File: src/rtl/mbr_pkg.sv
// Shared parameters, state encoding and parity helper for the word serializer.
// MBR_PARITY_EN adds one odd-parity slot after each word's data bits.
package mbr_pkg;

  localparam int WORD_W      = 12;
  localparam int FRAME_WORDS = 32;
  localparam int IDX_W       = $clog2(FRAME_WORDS);

  localparam logic [WORD_W-1:0] SYNC_WORD = 12'hE2B;
  localparam logic [WORD_W-1:0] FILL_WORD = 12'h000;
  localparam logic              IDLE_BIT  = 1'b1;

`ifdef MBR_PARITY_EN
  localparam int BCNT_W = $clog2(WORD_W + 1);
`else
  localparam int BCNT_W = $clog2(WORD_W);
`endif

  typedef enum logic [1:0] {
    WAIT_SYNC = 2'd0,
    SHIFT     = 2'd1,
    PAD       = 2'd2
  } mbr_state_e;

  // Bit that makes the total count of ones (word plus parity) odd.
  function automatic logic odd_parity(input logic [WORD_W-1:0] word);
    return ~(^word);
  endfunction

endpackage

File: src/rtl/mbr_edge_det.sv
// Rising-edge detector: one-cycle pulse when sig goes 0->1 relative to the
// previous clk sample. Synchronous active-low reset.
module mbr_edge_det (
  input  logic clk,
  input  logic rst,
  input  logic sig,
  output logic rise
);

  logic sig_q_r;

  // Previous-sample register for sig.
  always_ff @(posedge clk) begin
    if (!rst) begin
      sig_q_r <= 1'b0;
    end else begin
      sig_q_r <= sig;
    end
  end

  assign rise = sig & ~sig_q_r;

endmodule

File: src/rtl/mbr_word_serializer.sv
// Serial telemetry word serializer: one bit per i320 slot, word loads on skut40,
// sync word at index 0. Optional parity slot under MBR_PARITY_EN.
module mbr_word_serializer
  import mbr_pkg::*;
(
  input  logic              clk,
  input  logic              rst,
  input  logic              i320,
  input  logic              skut40,
  input  logic [WORD_W-1:0] din,
  input  logic              din_valid,
  output logic              din_ready,
  input  logic              underflow_clr,
  output logic              sdata_o,
  output logic              frame_o,
  output logic [IDX_W-1:0]  word_idx_o,
  output logic              underflow_o
);

  mbr_state_e        state_r, state_s;
  logic [WORD_W-1:0] shreg_r, shreg_s;
  logic [BCNT_W-1:0] bitcnt_r, bitcnt_s;
  logic              sdata_r, sdata_s;
  logic              frame_r, frame_s;
  logic [IDX_W-1:0]  idx_r, idx_s;
  logic              uf_r, uf_s;
  logic [IDX_W-1:0]  next_idx_s;
  logic              load_data_s;
  logic              slot_s;
`ifdef MBR_PARITY_EN
  logic              par_r, par_s;
`endif

  mbr_edge_det u_slot_det (
    .clk  (clk),
    .rst  (rst),
    .sig  (i320),
    .rise (slot_s)
  );

  assign next_idx_s  = (idx_r == IDX_W'(FRAME_WORDS - 1)) ? {IDX_W{1'b0}}
                                                          : idx_r + IDX_W'(1);
  // WAIT_SYNC is only left through a wrap to index 0, so the first load never
  // consumes a word and no extra state term is needed here.
  assign load_data_s = skut40 & (next_idx_s != {IDX_W{1'b0}});
  assign din_ready   = load_data_s & din_valid;

  // Next-state and datapath decode; a load on skut40 overrides any slot.
  always_comb begin
    state_s  = state_r;
    shreg_s  = shreg_r;
    bitcnt_s = bitcnt_r;
    sdata_s  = sdata_r;
    frame_s  = frame_r;
    idx_s    = idx_r;
    uf_s     = uf_r;
`ifdef MBR_PARITY_EN
    par_s    = par_r;
`endif

    if (underflow_clr) begin
      uf_s = 1'b0;
    end else begin
      uf_s = uf_r;
    end

    if (skut40) begin
      idx_s    = next_idx_s;
      bitcnt_s = {BCNT_W{1'b0}};
      state_s  = SHIFT;
      if (!load_data_s) begin
        shreg_s = SYNC_WORD;
        frame_s = 1'b1;
      end else if (din_valid) begin
        shreg_s = din;
        frame_s = 1'b0;
      end else begin
        shreg_s = FILL_WORD;
        frame_s = 1'b0;
        uf_s    = 1'b1;
      end
`ifdef MBR_PARITY_EN
      par_s = odd_parity(shreg_s);
`endif
    end else begin
      case (state_r)
        WAIT_SYNC: begin
          sdata_s = IDLE_BIT;
        end
        SHIFT: begin
          if (slot_s) begin
`ifdef MBR_PARITY_EN
            if (bitcnt_r == BCNT_W'(WORD_W)) begin
              sdata_s = par_r;
              state_s = PAD;
            end else begin
              sdata_s  = shreg_r[WORD_W-1];
              shreg_s  = {shreg_r[WORD_W-2:0], 1'b0};
              bitcnt_s = bitcnt_r + BCNT_W'(1);
            end
`else
            sdata_s  = shreg_r[WORD_W-1];
            shreg_s  = {shreg_r[WORD_W-2:0], 1'b0};
            bitcnt_s = bitcnt_r + BCNT_W'(1);
            if (bitcnt_r == BCNT_W'(WORD_W - 1)) begin
              state_s = PAD;
            end else begin
              state_s = SHIFT;
            end
`endif
          end else begin
            sdata_s = sdata_r;
          end
        end
        PAD: begin
          if (slot_s) begin
            sdata_s = IDLE_BIT;
          end else begin
            sdata_s = sdata_r;
          end
        end
        default: begin
          state_s = WAIT_SYNC;
          sdata_s = IDLE_BIT;
        end
      endcase
    end
  end

  // State and datapath registers.
  always_ff @(posedge clk) begin
    if (!rst) begin
      state_r  <= WAIT_SYNC;
      shreg_r  <= {WORD_W{1'b0}};
      bitcnt_r <= {BCNT_W{1'b0}};
      sdata_r  <= IDLE_BIT;
      frame_r  <= 1'b0;
      idx_r    <= IDX_W'(FRAME_WORDS - 1);
      uf_r     <= 1'b0;
`ifdef MBR_PARITY_EN
      par_r    <= 1'b0;
`endif
    end else begin
      state_r  <= state_s;
      shreg_r  <= shreg_s;
      bitcnt_r <= bitcnt_s;
      sdata_r  <= sdata_s;
      frame_r  <= frame_s;
      idx_r    <= idx_s;
      uf_r     <= uf_s;
`ifdef MBR_PARITY_EN
      par_r    <= par_s;
`endif
    end
  end

  assign sdata_o     = sdata_r;
  assign frame_o     = frame_r;
  assign word_idx_o  = idx_r;
  assign underflow_o = uf_r;

endmodule

File: config.mk
export PLATFORM = ihp-sg13g2
export DESIGN_NAME = mbr_word_serializer
export DESIGN_NICKNAME = d
export VERILOG_FILES = /design/src/rtl/mbr_pkg.sv /design/src/rtl/mbr_edge_det.sv /design/src/rtl/mbr_word_serializer.sv
export SDC_FILE = /design/constraint.sdc
export NUM_CORES = 1
export LEC_CHECK = 0
export BUFFER_PORTS_ARGS = -buffer_cell sg13g2_buf_2
export CAP_MARGIN = 20
export CORE_ASPECT_RATIO = 0.75
export CORE_MARGIN = 25
export CORE_UTILIZATION = 30
export DETAILED_ROUTE_END_ITERATION = 7
export PLACE_DENSITY = 0.45
export REMOVE_ABC_BUFFERS = 1
export SETUP_SLACK_MARGIN = 0.02
export SLEW_MARGIN = 20
export SYNTH_ARGS = -nofsm -noshare
export SYNTH_HDL_FRONTEND = slang
export SYNTH_SLANG_ARGS = --single-unit
File: constraint.sdc
create_clock -name clk -period 1.4 [get_ports clk]
set_clock_uncertainty 0.2 [all_clocks]
set_input_delay 0.28 -clock clk [delete_from_list [all_inputs] [get_ports clk]]
set_output_delay 0.28 -clock clk [all_outputs]
set_load 0.05 [all_outputs]
==> results list, run 1 <==
* Setup slack of the worst register-to-register path: 0.11 ns
- Number of distinct library cell variants in the gate-level netlist after synthesis: 26
- H-tree lvl count: 2
- TritonCTS built the clock tree.
- Total inserted antenna cells: 0
- Max Fanout on Critical Path: 4
* Row cnt: 20
* Starting density of the core: 32.0%
- Routability-driven placement finished with a final weighted congestion of 0.470.
- The synthesized netlist occupies a cell area of 2570 um^2.
- Slowest cell on the critical path: dfrbpq_2
* Simple logic cell fraction of the synthesized area: 24.2%
* DPL Wire Length: 4330 um
- Register clock-pin slew on the reported worst setup and hold paths: 0.05 ns
- Combinational family with the most area after synthesis: simple AND/OR/NAND/NOR gates
- Counting instances, the worst hold path has a depth of 2.
- The worst register-to-register path has a depth of 6.
* Cell area after layout: 3150 um^2
- Max Cap Violations: 0
- Across every metal layer, demand over resource in global routing totals 3.75%.
- Clock buffer count from CTS: 5
- Power spread over the standard cell area amounts to 528 nW/um^2.
* Final core utilization: 39.3%
- Final setup fails: 0
- Input and output buffers added on the ports amount to 26.
- Detailed routing placed a total of 22 um of wire on Metal4.
- The critical path starts at word_idx_o[3].
* Most frequently used flop master after synthesis: dfrbpq_1
* Critical path, cell by cell: nand4_1, or2_1, and2_2, buf_8
- Launch instance of the worst min-delay path: i320
* Buffers from clock root to sink, at most: 2
- Arrival time at the worst endpoint: 0.92 ns
- The kind of cell with the highest combined delay along the critical path is simple AND/OR/NAND/NOR gates.
- Lkg Pwr: 313 nW
- After detailed placement, the total cell area comes to 3020 um^2.
* Classification of the worst-slack hold path: in -> reg
* Fmax: 0.715 GHz
- Clock Sink Count: 27
* Multiplexer area fraction after synthesis: 0%
- The routed layout has 1213 vias.
- Startpoint type of the worst setup path: flop
- Setup repair after global routing could not meet its margin everywhere.
* Post-placement worst setup slack: 0.0483 ns
* Synth top area share: 51.5%
* Via count of the first global-routing pass: 1305
* Pins over their fanout limit: 0
* Clock latency at the later pin of the worst-skew pair: 0.20 ns
* Hold Path End: u_slot_det.sig_q_r
* Wire length of the first global-routing pass: 8460 um
- ANT nets after route: 0
* Reg-to-reg endpoint: shreg_r[5]
- The critical path is of the reg -> out type.
- Synthesized instance count: 157
* Total iterations of the first detailed-routing run: 4
- After layout, the design draws a total of 1.67 mW.
- Fraction of the cycle the final worst path needs: 99.9%
- Share of the synthesized area in compound gates (AO/OA/AOI/OAI): 15.0%
- Library cell occupying the most area in the post-synthesis netlist: dfrbpq_1
* Synthesized-area fraction occupied by xor and xnor cells: 3.39%
* Dominant cell by count in the synthesized netlist: dfrbpq_1
- The die covers 20400 um^2.
* Share of synthesized area occupied by flip-flops and latches: 51.5%
- Kind of capture point of the worst setup path: primary output
- Setup TNS: 0 ns
* Die Height: 130 um
* Largest stage delay, worst path: 0.21 ns
* Synth top cells by count: dfrbpq_1, o21ai_1, nand3_1
* Time the final worst path needs with I/O delays and setup: 1.40 ns
- Run status: finished clean
- Top Ports: 27
- Sum of Metal3 wire segment lengths after detailed routing: 2340 um
- For this run, the number of Yosys warnings is 1.
- Worst reg2reg path startpoint: word_idx_o[3]
* Number of register bits inferred by synthesis: 27
- Largest cells by area after synthesis: dfrbpq_1, o21ai_1, nand3_1
- The max-slew violation total from the final report came to 0.
- The first routing iteration left 18 violations.
* Horiz. Die Dim: 157 um
- Hold Vio Cnt, Final: 0
- After detailed routing, the total wire length is 5340 um.
- STA puts the critical path data required time at 0.92 ns.
- Number of antenna violations at the first check in global routing: 0
* Maximum number of pins on one net before global-route repair: 9
- The detailed router put a total of 2970 um of wire on Metal2.
* Number of design rule violations left after detail routing: 0
* Number of tap cells added at floorplan: 0
- Together, buffers and inverters on the worst path number 1.
* VDD IR-drop max: 0.00309 V
- Setup slack of the critical path after layout: 0.00166 ns
* Standard cell core area: 8020 um^2
- Transition time at the pin with the least slew margin: 0.224 ns
- WL/cell: 23.3 um
* Final global-route overflow total: 0
- The tree is rooted in a buf_4.
- Share of cells above drive strength 1: 18.3%
- Relative to the synthesized area, the layout overhead comes to 22.8%.
* Max-Slew Margin vs Limit: 91.0%
- After synthesis, the mean cell area works out to 16.4 um^2.
* Fin nets: 248
- Average vias per placed instance: 5.30
cell families after synthesis:
family | Yosys count
buf+inv | 15
other cells | 1
xor+xnor | 6
simple gates | 66
compound gates | 42
flops | 27
metrics by stage:
step           instances  hold slack (ns)
2_1_floorplan        173           0.0895
3_3_place_gp         218            0.107
3_5_place_dp         218            0.112
4_1_cts              227           0.0389
5_1_grt              229           0.0349
6_report             229           0.0481
power breakdown:
part / internal [mW] / switching (mW)
Sequential: 1.09 / 0.0210
Combinational: 0.0968 / 0.159
Clock: 0.134 / 0.163
worst max path at each step:
stage | to | slack (ns) | cells past startpoint
CTS | din_ready | 0.01 | 4
global placement | shreg_r[1] | 0.06 | 6
detailed placement | shreg_r[5] | 0.05 | 6
global route | din_ready | -0.10 | 4
floorplan | din_ready | -0.02 | 3
finish | din_ready | 0.002 | 4
layer usage:
layer,track usage [%],vias up,part of all wire [%]
Metal1,-,688,-
Metal2,9.07,517,56
Metal3,6.20,8,44
Metal4,0,0,0.41
Metal5,0,-,0
worst reg2reg max path, stage delays in order (launching register included):
cell	delay, ns
dfrbpq_2	0.21
nand4_1	0.17
or2_1	0.15
buf_1	0.14
buf_2	0.14
nand2_1	0.04
and3_1	0.12
sequential cells by signal (all words and copies together) (netlist names):
name / flops
underflow_o: 1
frame_o: 1
sdata_o: 1
shreg_r: 12
u_slot_det.sig_q_r: 1
word_idx_o: 5
state_r: 2
bitcnt_r: 4
cell usage in the layout, fill, tap and decap left out:
cell type and count:
buf_8 1, inv_2 1, a21oi_1 17, nand2b_2 1, and4_1 1, dfrbpq_2 3, xor2_1 4, buf_1 22
buf_4 5, and3_1 7, xnor2_1 2, nor2_1 10, nand2_1 7, nor2b_2 2, o21ai_1 23, nand4_1 4
nand2b_1 4, inv_1 5, nor3_1 3, dfrbpq_1 24, and2_1 6, a22oi_1 2, nand3_1 18, tiehi 27
nand2_2 1, or2_1 1, buf_2 27, and2_2 1
area by class of cell:
| cell class | count | area, um^2 |
|---|---|---|
| multi-input combinational | 114 | 1090 |
| clock inverter | 1 | 5.44 |
| timing repair buffer | 50 | 428 |
| sequential | 27 | 1330 |
| tie | 27 | 196 |
| fill | 527 | 4870 |
| clock buffer | 5 | 72.6 |
| inverter | 5 | 29.0 |
repair_timing:
action	in CTS	in global routing
endpoints found under the setup margin	1	7
pin swaps	2	2
gates resized for setup	6	1
setup buffers	3	2
hold buffers	0	0
Note: power is estimated with default switching activity, not from simulation.
==> run 2: changes to the inputs <==
- CTS_BUF_LIST: unset -> sg13g2_buf_2
- REMOVE_ABC_BUFFERS: 1 -> unset
==> results list, run 2 (same netlist as run 1, synthesis figures left out) <==
* Lkg Pwr: 313 nW (-0.13%)
- Total Wirelength: 5410 um (+1.4%)
* Crit path launch: word_idx_o[1]
- The placement-stage worst setup slack is 0.0935 ns (+0.0452 ns).
* WP buf/inv: 1 (unchanged)
* Row cnt: 20 (unchanged)
* Violation count after the first detailed-route iteration: 46 (+28)
* Clock latency at the later pin of the worst-skew pair: 0.22 ns (+0.02 ns)
- Die Height: 130 um (unchanged)
* Register clock-pin slew on the reported worst setup and hold paths: 0.09 ns (+0.04 ns)
* Average vias per placed instance: 5.42 (+2.4%)
- The actual transition at the worst max-transition pin came to 0.299 ns (+0.0746 ns).
- Max Fanout on Critical Path: 2 (-2)
* Share of cells above drive strength 1: 19.8% (+1.5 points)
- The setup slack of the worst register-to-register path was 0.17 ns (+0.06 ns).
- Starting density of the core: 32.0% (unchanged)
* Critical path class: reg -> out
- Number of vias in the routed layout: 1231 (+1.5%)
- Number of tap cells added at floorplan: 0 (unchanged)
- Critical path capture point: din_ready
* Worst path depth: 4 (unchanged)
* H-tree lvl count: 2 (unchanged)
- The I/O pin total is 27 (unchanged).
* Pwr Density: 519 nW/um^2 (-1.7%)
- Flip-flop count of the largest register after layout: 12 (unchanged)
- In this run the critical register-to-register path is captured at shreg_r[11].
- The DRC violation count after routing was 0 (unchanged).
- Clock Sink Count: 27 (unchanged)
* Area overhead of the layout relative to synthesis: 21.4%
* WL/cell: 23.8 um (+2.3%)
* Total GRT Usage: 3.77% (+0.015 points)
- The count of antenna diodes in the layout came to 0 (unchanged).
* Largest stage delay, worst path: 0.22 ns (about the same)
* Fin nets: 245 (-1.2%)
- Via count of the first global-routing pass: 1325 (+1.5%)
* Clock tree from TritonCTS: built
- The maximum achievable frequency is 0.718 GHz (+0.43%).
* Total iterations of the first detailed-routing run: 4 (unchanged)
* RSZ-0062 raised after global routing: true
- The library cell used most frequently in the layout, excluding fill and tap cells, is buf_2.
* Final Hold Slack: 0.0214 ns (-0.0267 ns)
- Max-Slew Margin vs Limit: 88.1% (-3.0 points)
- Die ar.: 20400 um^2 (unchanged)
- The final worst-path cycle share came to 99.4% (-0.43 points).
- Pins over their fanout limit: 0 (unchanged)
* Hold_buf cts: 0 (unchanged)
- Required time at the worst-slack endpoint: 0.92 ns (about the same)
- Horiz. Die Dim: 157 um (unchanged)
- The number of buffers created by CTS came to 5 (unchanged).
* Max Cap Violations: 0 (unchanged)
- The final count of hold timing violations came to 0 (unchanged).
- The count of nets left with antenna violations after detail routing came to 0 (unchanged).
* Buffers from clock root to sink, at most: 2 (unchanged)
- The depth of the most critical reg-to-reg path came to 6 (unchanged).
* Maximum number of pins on one net before global-route repair: 9 (unchanged)
- Cell family with most CP delay: simple AND/OR/NAND/NOR gates
- The critical path goes through nand4_1, or2_1, and2_2, buf_8.
- Final core utilization: 38.9% (-0.45 points)
- The count of input and output buffers is 26 (unchanged).
- The half-perimeter wire length after detailed placement was 4260 um (-1.6%).
* Most frequent cells in the layout: buf_2, tiehi, o21ai_1, dfrbpq_1
- The global-route wire length before repair was 8600 um (+1.7%).
- Slowest cell on the critical path: dfrbpq_2
- The initial antenna violation count came to 0 (unchanged).
- Largest Register: shreg_r
- Final setup fails: 0 (unchanged)
- Kind of capture point of the worst setup path: primary output
- Time the final worst path needs with I/O delays and setup: 1.39 ns (-0.00604 ns)
- Clock tree synthesis selected as its root buffer the cell buf_2.
- The worst register-to-register path begins at word_idx_o[1].
* Setup slack of the critical path after layout: 0.00770 ns (+0.00604 ns)
- Classification of the worst-slack hold path: in -> reg
- Startpoint type of the worst setup path: flop
* Run status: finished clean
- The standard cell core area was 8020 um^2 (unchanged).
- The placer's final routability congestion estimate came to 0.470 (unchanged).
* Arrival time at the worst endpoint: 0.91 ns (about the same)
- Setup TNS: 0 ns (unchanged)
- VDD IR-drop max: 0.00227 V (-27%)
- Fin. max-slew vios: 0 (unchanged)
* Final global-route overflow total: 0 (unchanged)
## run 2: cell type report
type / count / area, um^2
Clock buffer: 6 / 54.4
Clock inverter: 1 / 5.44
Fill cell: 538 / 4900
Inverter: 5 / 29.0
Multi-Input combinational cell: 114 / 1090
Sequential cell: 27 / 1330
Tie cell: 27 / 196
Timing Repair Buffer: 47 / 408
## run 2: worst min path at each step
stage | from | end | slack, ns | cells after the start
floorplan | shreg_r[0] | shreg_r[0] | 0.09 | 2
global placement | sdata_o | sdata_o | 0.12 | 2
detailed placement | sdata_o | sdata_o | 0.12 | 2
CTS | din[2] | shreg_r[2] | 0.01 | 3
global route | din[2] | shreg_r[2] | 0.003 | 3
finish | din[2] | shreg_r[2] | 0.02 | 3
## run 2: power by group
| group | internal (mW) | switching [mW] |
|---|---|---|
| combinational | 0.0946 | 0.158 |
| sequential | 1.08 | 0.0227 |
| clock | 0.0881 | 0.173 |
## run 2: worst register-to-register path, stage by stage (launching register included)
cell and delay (ns):
dfrbpq_2 0.22, nand4_1 0.14, or2_1 0.15, buf_1 0.10, buf_1 0.14, nand2_1 0.06, and3_1 0.12
## run 2: metrics by stage
stage | total power, mW | cells | area (um^2)
2_1_floorplan | 1.29 | 183 | 2760
6_report | 1.62 | 227 | 3120
5_1_grt | 1.69 | 227 | 3120
3_5_place_dp | 1.37 | 214 | 3000
3_3_place_gp | 1.36 | 214 | 3000
4_1_cts | 1.63 | 224 | 3100
## run 2: routing by layer
metal   wire (um)  vias to the layer above  GRT usage, %
Metal4         49                        0             0
Metal2       2870                      540          8.79
Metal5          0                        -             0
Metal3       2490                       11          6.47
Metal1          -                      680             -
## run 2: repair_timing
item / 4_1_cts / 5_1_grt
resized for setup: 3 / 0
setup endpoints to repair: 1 / 1
pin swaps: 2 / 2
setup buffers: 3 / 3
==> run 3: changes to the inputs <==
- SYNTH_HIERARCHICAL: unset -> 1
==> results list, run 3 <==
* Clock tree from TritonCTS: built
* Lkg Pwr: 308 nW (-1.5%)
- Fin nets: 244 (-0.41%)
- Violation count after the first detailed-route iteration: 42 (-8.7%)
* Hold Vio Cnt, Final: 0 (unchanged)
- Synthesized instance count: 144 (-8.3%)
- H-tree lvl count: 2 (unchanged)
- STA classifies the critical path endpoint as a primary output.
* Total iterations of the first detailed-routing run: 4 (unchanged)
- Most frequently used flop master after synthesis: dfrbpq_1
* Clock root buffer: buf_2
- Number of register bits inferred by synthesis: 27 (unchanged)
* Fmax: 0.759 GHz (+5.7%)
- Top Ports: 27 (unchanged)
- The cell area after synthesis came to 2520 um^2 (-2.0%).
- VDD IR-drop max: 0.00711 V (+210%)
- Clock buffer count from CTS: 5 (unchanged)
- Counting instances in the post-synthesis netlist gives the leading cell types as dfrbpq_1, nand2_1, o21ai_1.
- Path depth of the worst reg2reg path: 6 (unchanged)
* Multiplexer area fraction after synthesis: 0% (unchanged)
- The critical path is of the reg -> out type.
- The max-slew headroom at the worst pin came to 91.1% (+3.1 points).
- The global-route wire length before repair is 7730 um (-10%).
- By area, the combinational part of the netlist is dominated by simple AND/OR/NAND/NOR gates.
- The largest fanout on the critical path is 4 (+2).
- Final weighted congestion in routability-driven placement: 0.473 (+0.60%)
- The count of maximum capacitance violations came to 0 (unchanged).
- Starting density of the core: 31.7% (-0.35 points)
- The setup slack of the worst register-to-register path came to 0.20 ns (+0.03 ns).
- The maximum root-to-sink buffer count was 2 (unchanged).
* Simple logic cell fraction of the synthesized area: 20.5% (-3.7 points)
- By area the synthesized netlist is led by dfrbpq_1, o21ai_1, nand2_1.
- The combined global-route utilization of all metal layers came to 3.51% (-0.26 points).
* Via count of the first global-routing pass: 1228 (-7.3%)
- Number of vias in the routed layout: 1205 (-2.1%)
* Clock latency at the later pin of the worst-skew pair: 0.21 ns (about the same)
- The proportion of layout cells with a drive suffix above 1 is 22.2% (+2.4 points).
- Average cell area after synthesis: 17.5 um^2 (+6.9%)
* Most common cell after layout, fill and taps aside: buf_2
* Final global-route overflow total: 0 (unchanged)
- Register clock-pin slew on the reported worst setup and hold paths: 0.07 ns (-0.02 ns)
- Library cell occupying the most area in the post-synthesis netlist: dfrbpq_1
- Total Wirelength: 5050 um (-6.6%)
* Average vias per placed instance: 5.36 (-1.2%)
- Most frequent cells in the layout: buf_2, tiehi, buf_1
- Crit path launch: word_idx_o[1]
* Area overhead of the layout relative to synthesis: 23.5%
- Horiz. Die Dim: 156 um (-0.68%)
* Die Height: 129 um (-0.61%)
- The count of nets left with antenna violations after detail routing is 0 (unchanged).
- Largest Register: shreg_r
- In this run the critical register-to-register path is captured at shreg_r[10].
* Arrival time at the worst endpoint: 0.84 ns (-0.07 ns)
- The areal power density over the cells is 513 nW/um^2 (-1.2%).
- The worst register-to-register path begins at u_slot_det/sig_q_r.
- WL/cell: 22.5 um (-5.8%)
* Maximum number of pins on one net before global-route repair: 9 (unchanged)
- By instance count, the leading cell after synthesis is dfrbpq_1.
* Synthesized-area fraction occupied by xor and xnor cells: 3.46% (+0.069 points)
* Clock Sink Count: 27 (unchanged)
* Number of tap cells added at floorplan: 0 (unchanged)
* Time the final worst path needs with I/O delays and setup: 1.32 ns (-0.0754 ns)
- The number of flip-flops in the largest register was 12 (unchanged).
* Number of distinct library cell variants in the gate-level netlist after synthesis: 31 (+19%)
- Standard cell core area: 7950 um^2 (-0.91%)
- Share of synthesized area occupied by flip-flops and latches: 52.6% (+1.0 points)
- Classification of the worst-slack hold path: in -> reg
* Launch instance of the worst min-delay path: i320
- The count of yosys warnings during synthesis came to 4 (+3).
- The die outline area is 20100 um^2 (-1.3%).
* Count of cells along the worst hold path: 2 (-1)
* Fraction of power consumed by combinational cells: 15.7% (about the same)
* Final core utilization: 39.1% (+0.24 points)
- The area fraction of the dominant cell type after synthesis was 52.6% (+1.0 points).
* Final setup fails: 0 (unchanged)
- The DRC violation count after routing is 0 (unchanged).
- The actual transition at the worst max-transition pin was 0.222 ns (-0.0771 ns).
- Run status: finished clean
- The count of input and output buffers is 26 (unchanged).
- The worst setup path is launched from a flop.
* Share of the synthesized area in compound gates (AO/OA/AOI/OAI): 16.7% (+1.7 points)
* Pins over their fanout limit: 0 (unchanged)
- Portion of total power attributed to the clock network: 14.7% (-1.4 points)
- The max-slew violation total from the final report is 0 (unchanged).
* Fraction of the cycle the final worst path needs: 94.1% (-5.4 points)
* Net switching power: 331 uW (-6.3%)
- The initial antenna violation count is 0 (unchanged).
- DPL Wire Length: 4040 um (-5.1%)
* Internal power: 1.26 mW (-0.20%)
- Row cnt: 20 (unchanged)
- The final-layout setup total negative slack came to 0 ns (unchanged).
* Total inserted antenna cells: 0 (unchanged)
- Share of total power consumed by net switching: 20.8% (-1.1 points)
- The required time at the worst-slack endpoint came to 0.92 ns (about the same).
- The worst hold path terminates at u_slot_det/sig_q_r.
- The proportion of power drawn by flip-flops and latches came to 69.6% (+1.3 points).
run 3: changes by cell type after synthesis, sizes merged, moves of 5 or more:
cell | previous run | this run
nand3 | 18 | 7
nand2 | 8 | 17
o21ai | 23 | 14
a21o | 0 | 6
a21oi | 17 | 11
and3 | 7 | 2
run 3: layout make-up:
| cell class | instances | area (um^2) |
|---|---|---|
| tie | 27 | 196 |
| sequential | 27 | 1330 |
| clock buffer | 5 | 45.4 |
| fill | 535 | 4840 |
| inverter | 5 | 30.8 |
| multi-input combinational | 104 | 1030 |
| timing repair buffer | 56 | 474 |
| clock inverter | 1 | 5.44 |
run 3: metal layers:
metal | GRT usage [%] | up-vias | wire, um
Metal5 | 0 | - | 6
Metal4 | 0 | 2 | 112
Metal3 | 5.77 | 28 | 2240
Metal2 | 8.63 | 518 | 2700
Metal1 | - | 657 | -
run 3: worst max-delay path: stages, from the launching register on:
cell and delay (ns):
dfrbpq_2 0.22, buf_1 0.07, buf_1 0.07, buf_1 0.07, buf_1 0.07, buf_2 0.14
run 3: power by group through the flow:
stage	Sequential, mW	Combinational, mW	Clock [mW]
2_1_floorplan	1.16	0.123	0
3_3_place_gp	1.13	0.217	0
3_5_place_dp	1.13	0.220	0
4_1_cts	1.11	0.222	0.238
5_1_grt	1.11	0.278	0.265
6_report	1.11	0.250	0.235
run 3: worst max-delay path by stage:
stage               depth (start not counted)             to
floorplan                                   3      din_ready
global placement                            7     shreg_r[1]
detailed placement                          7     shreg_r[1]
CTS                                         4      din_ready
global route                                5  word_idx_o[1]
finish                                      5  word_idx_o[1]
run 3: timing repair:
item                                    CTS  global route
resized for setup                         3             5
hold buffers                              0             0
endpoints found under the setup margin    1             1
pin swaps                                 0             2
setup buffers                             0            15
run 3: metrics by stage:
step / total power [mW] / area [um^2] / worst slack (ns) / hold slack (ns) / cells
after floorplan: 1.28 / 2700 / 0.0662 / 0.0906 / 169
after CTS: 1.57 / 2980 / 0.0333 / 0.0186 / 210
after global placement: 1.35 / 2920 / 0.0136 / 0.0991 / 204
after detailed placement: 1.35 / 2920 / -0.00712 / 0.103 / 204
final: 1.59 / 3110 / 0.0831 / 0.0260 / 225
after global routing: 1.65 / 3110 / -0.00399 / 0.00533 / 225
run 3: kinds of logic after synthesis:
group                  after synthesis
AND/OR/NAND/NOR                     58
AO/OA/AOI/OAI                       40
flip-flops                          27
buffers and inverters               11
XOR/XNOR                             6
other                                2
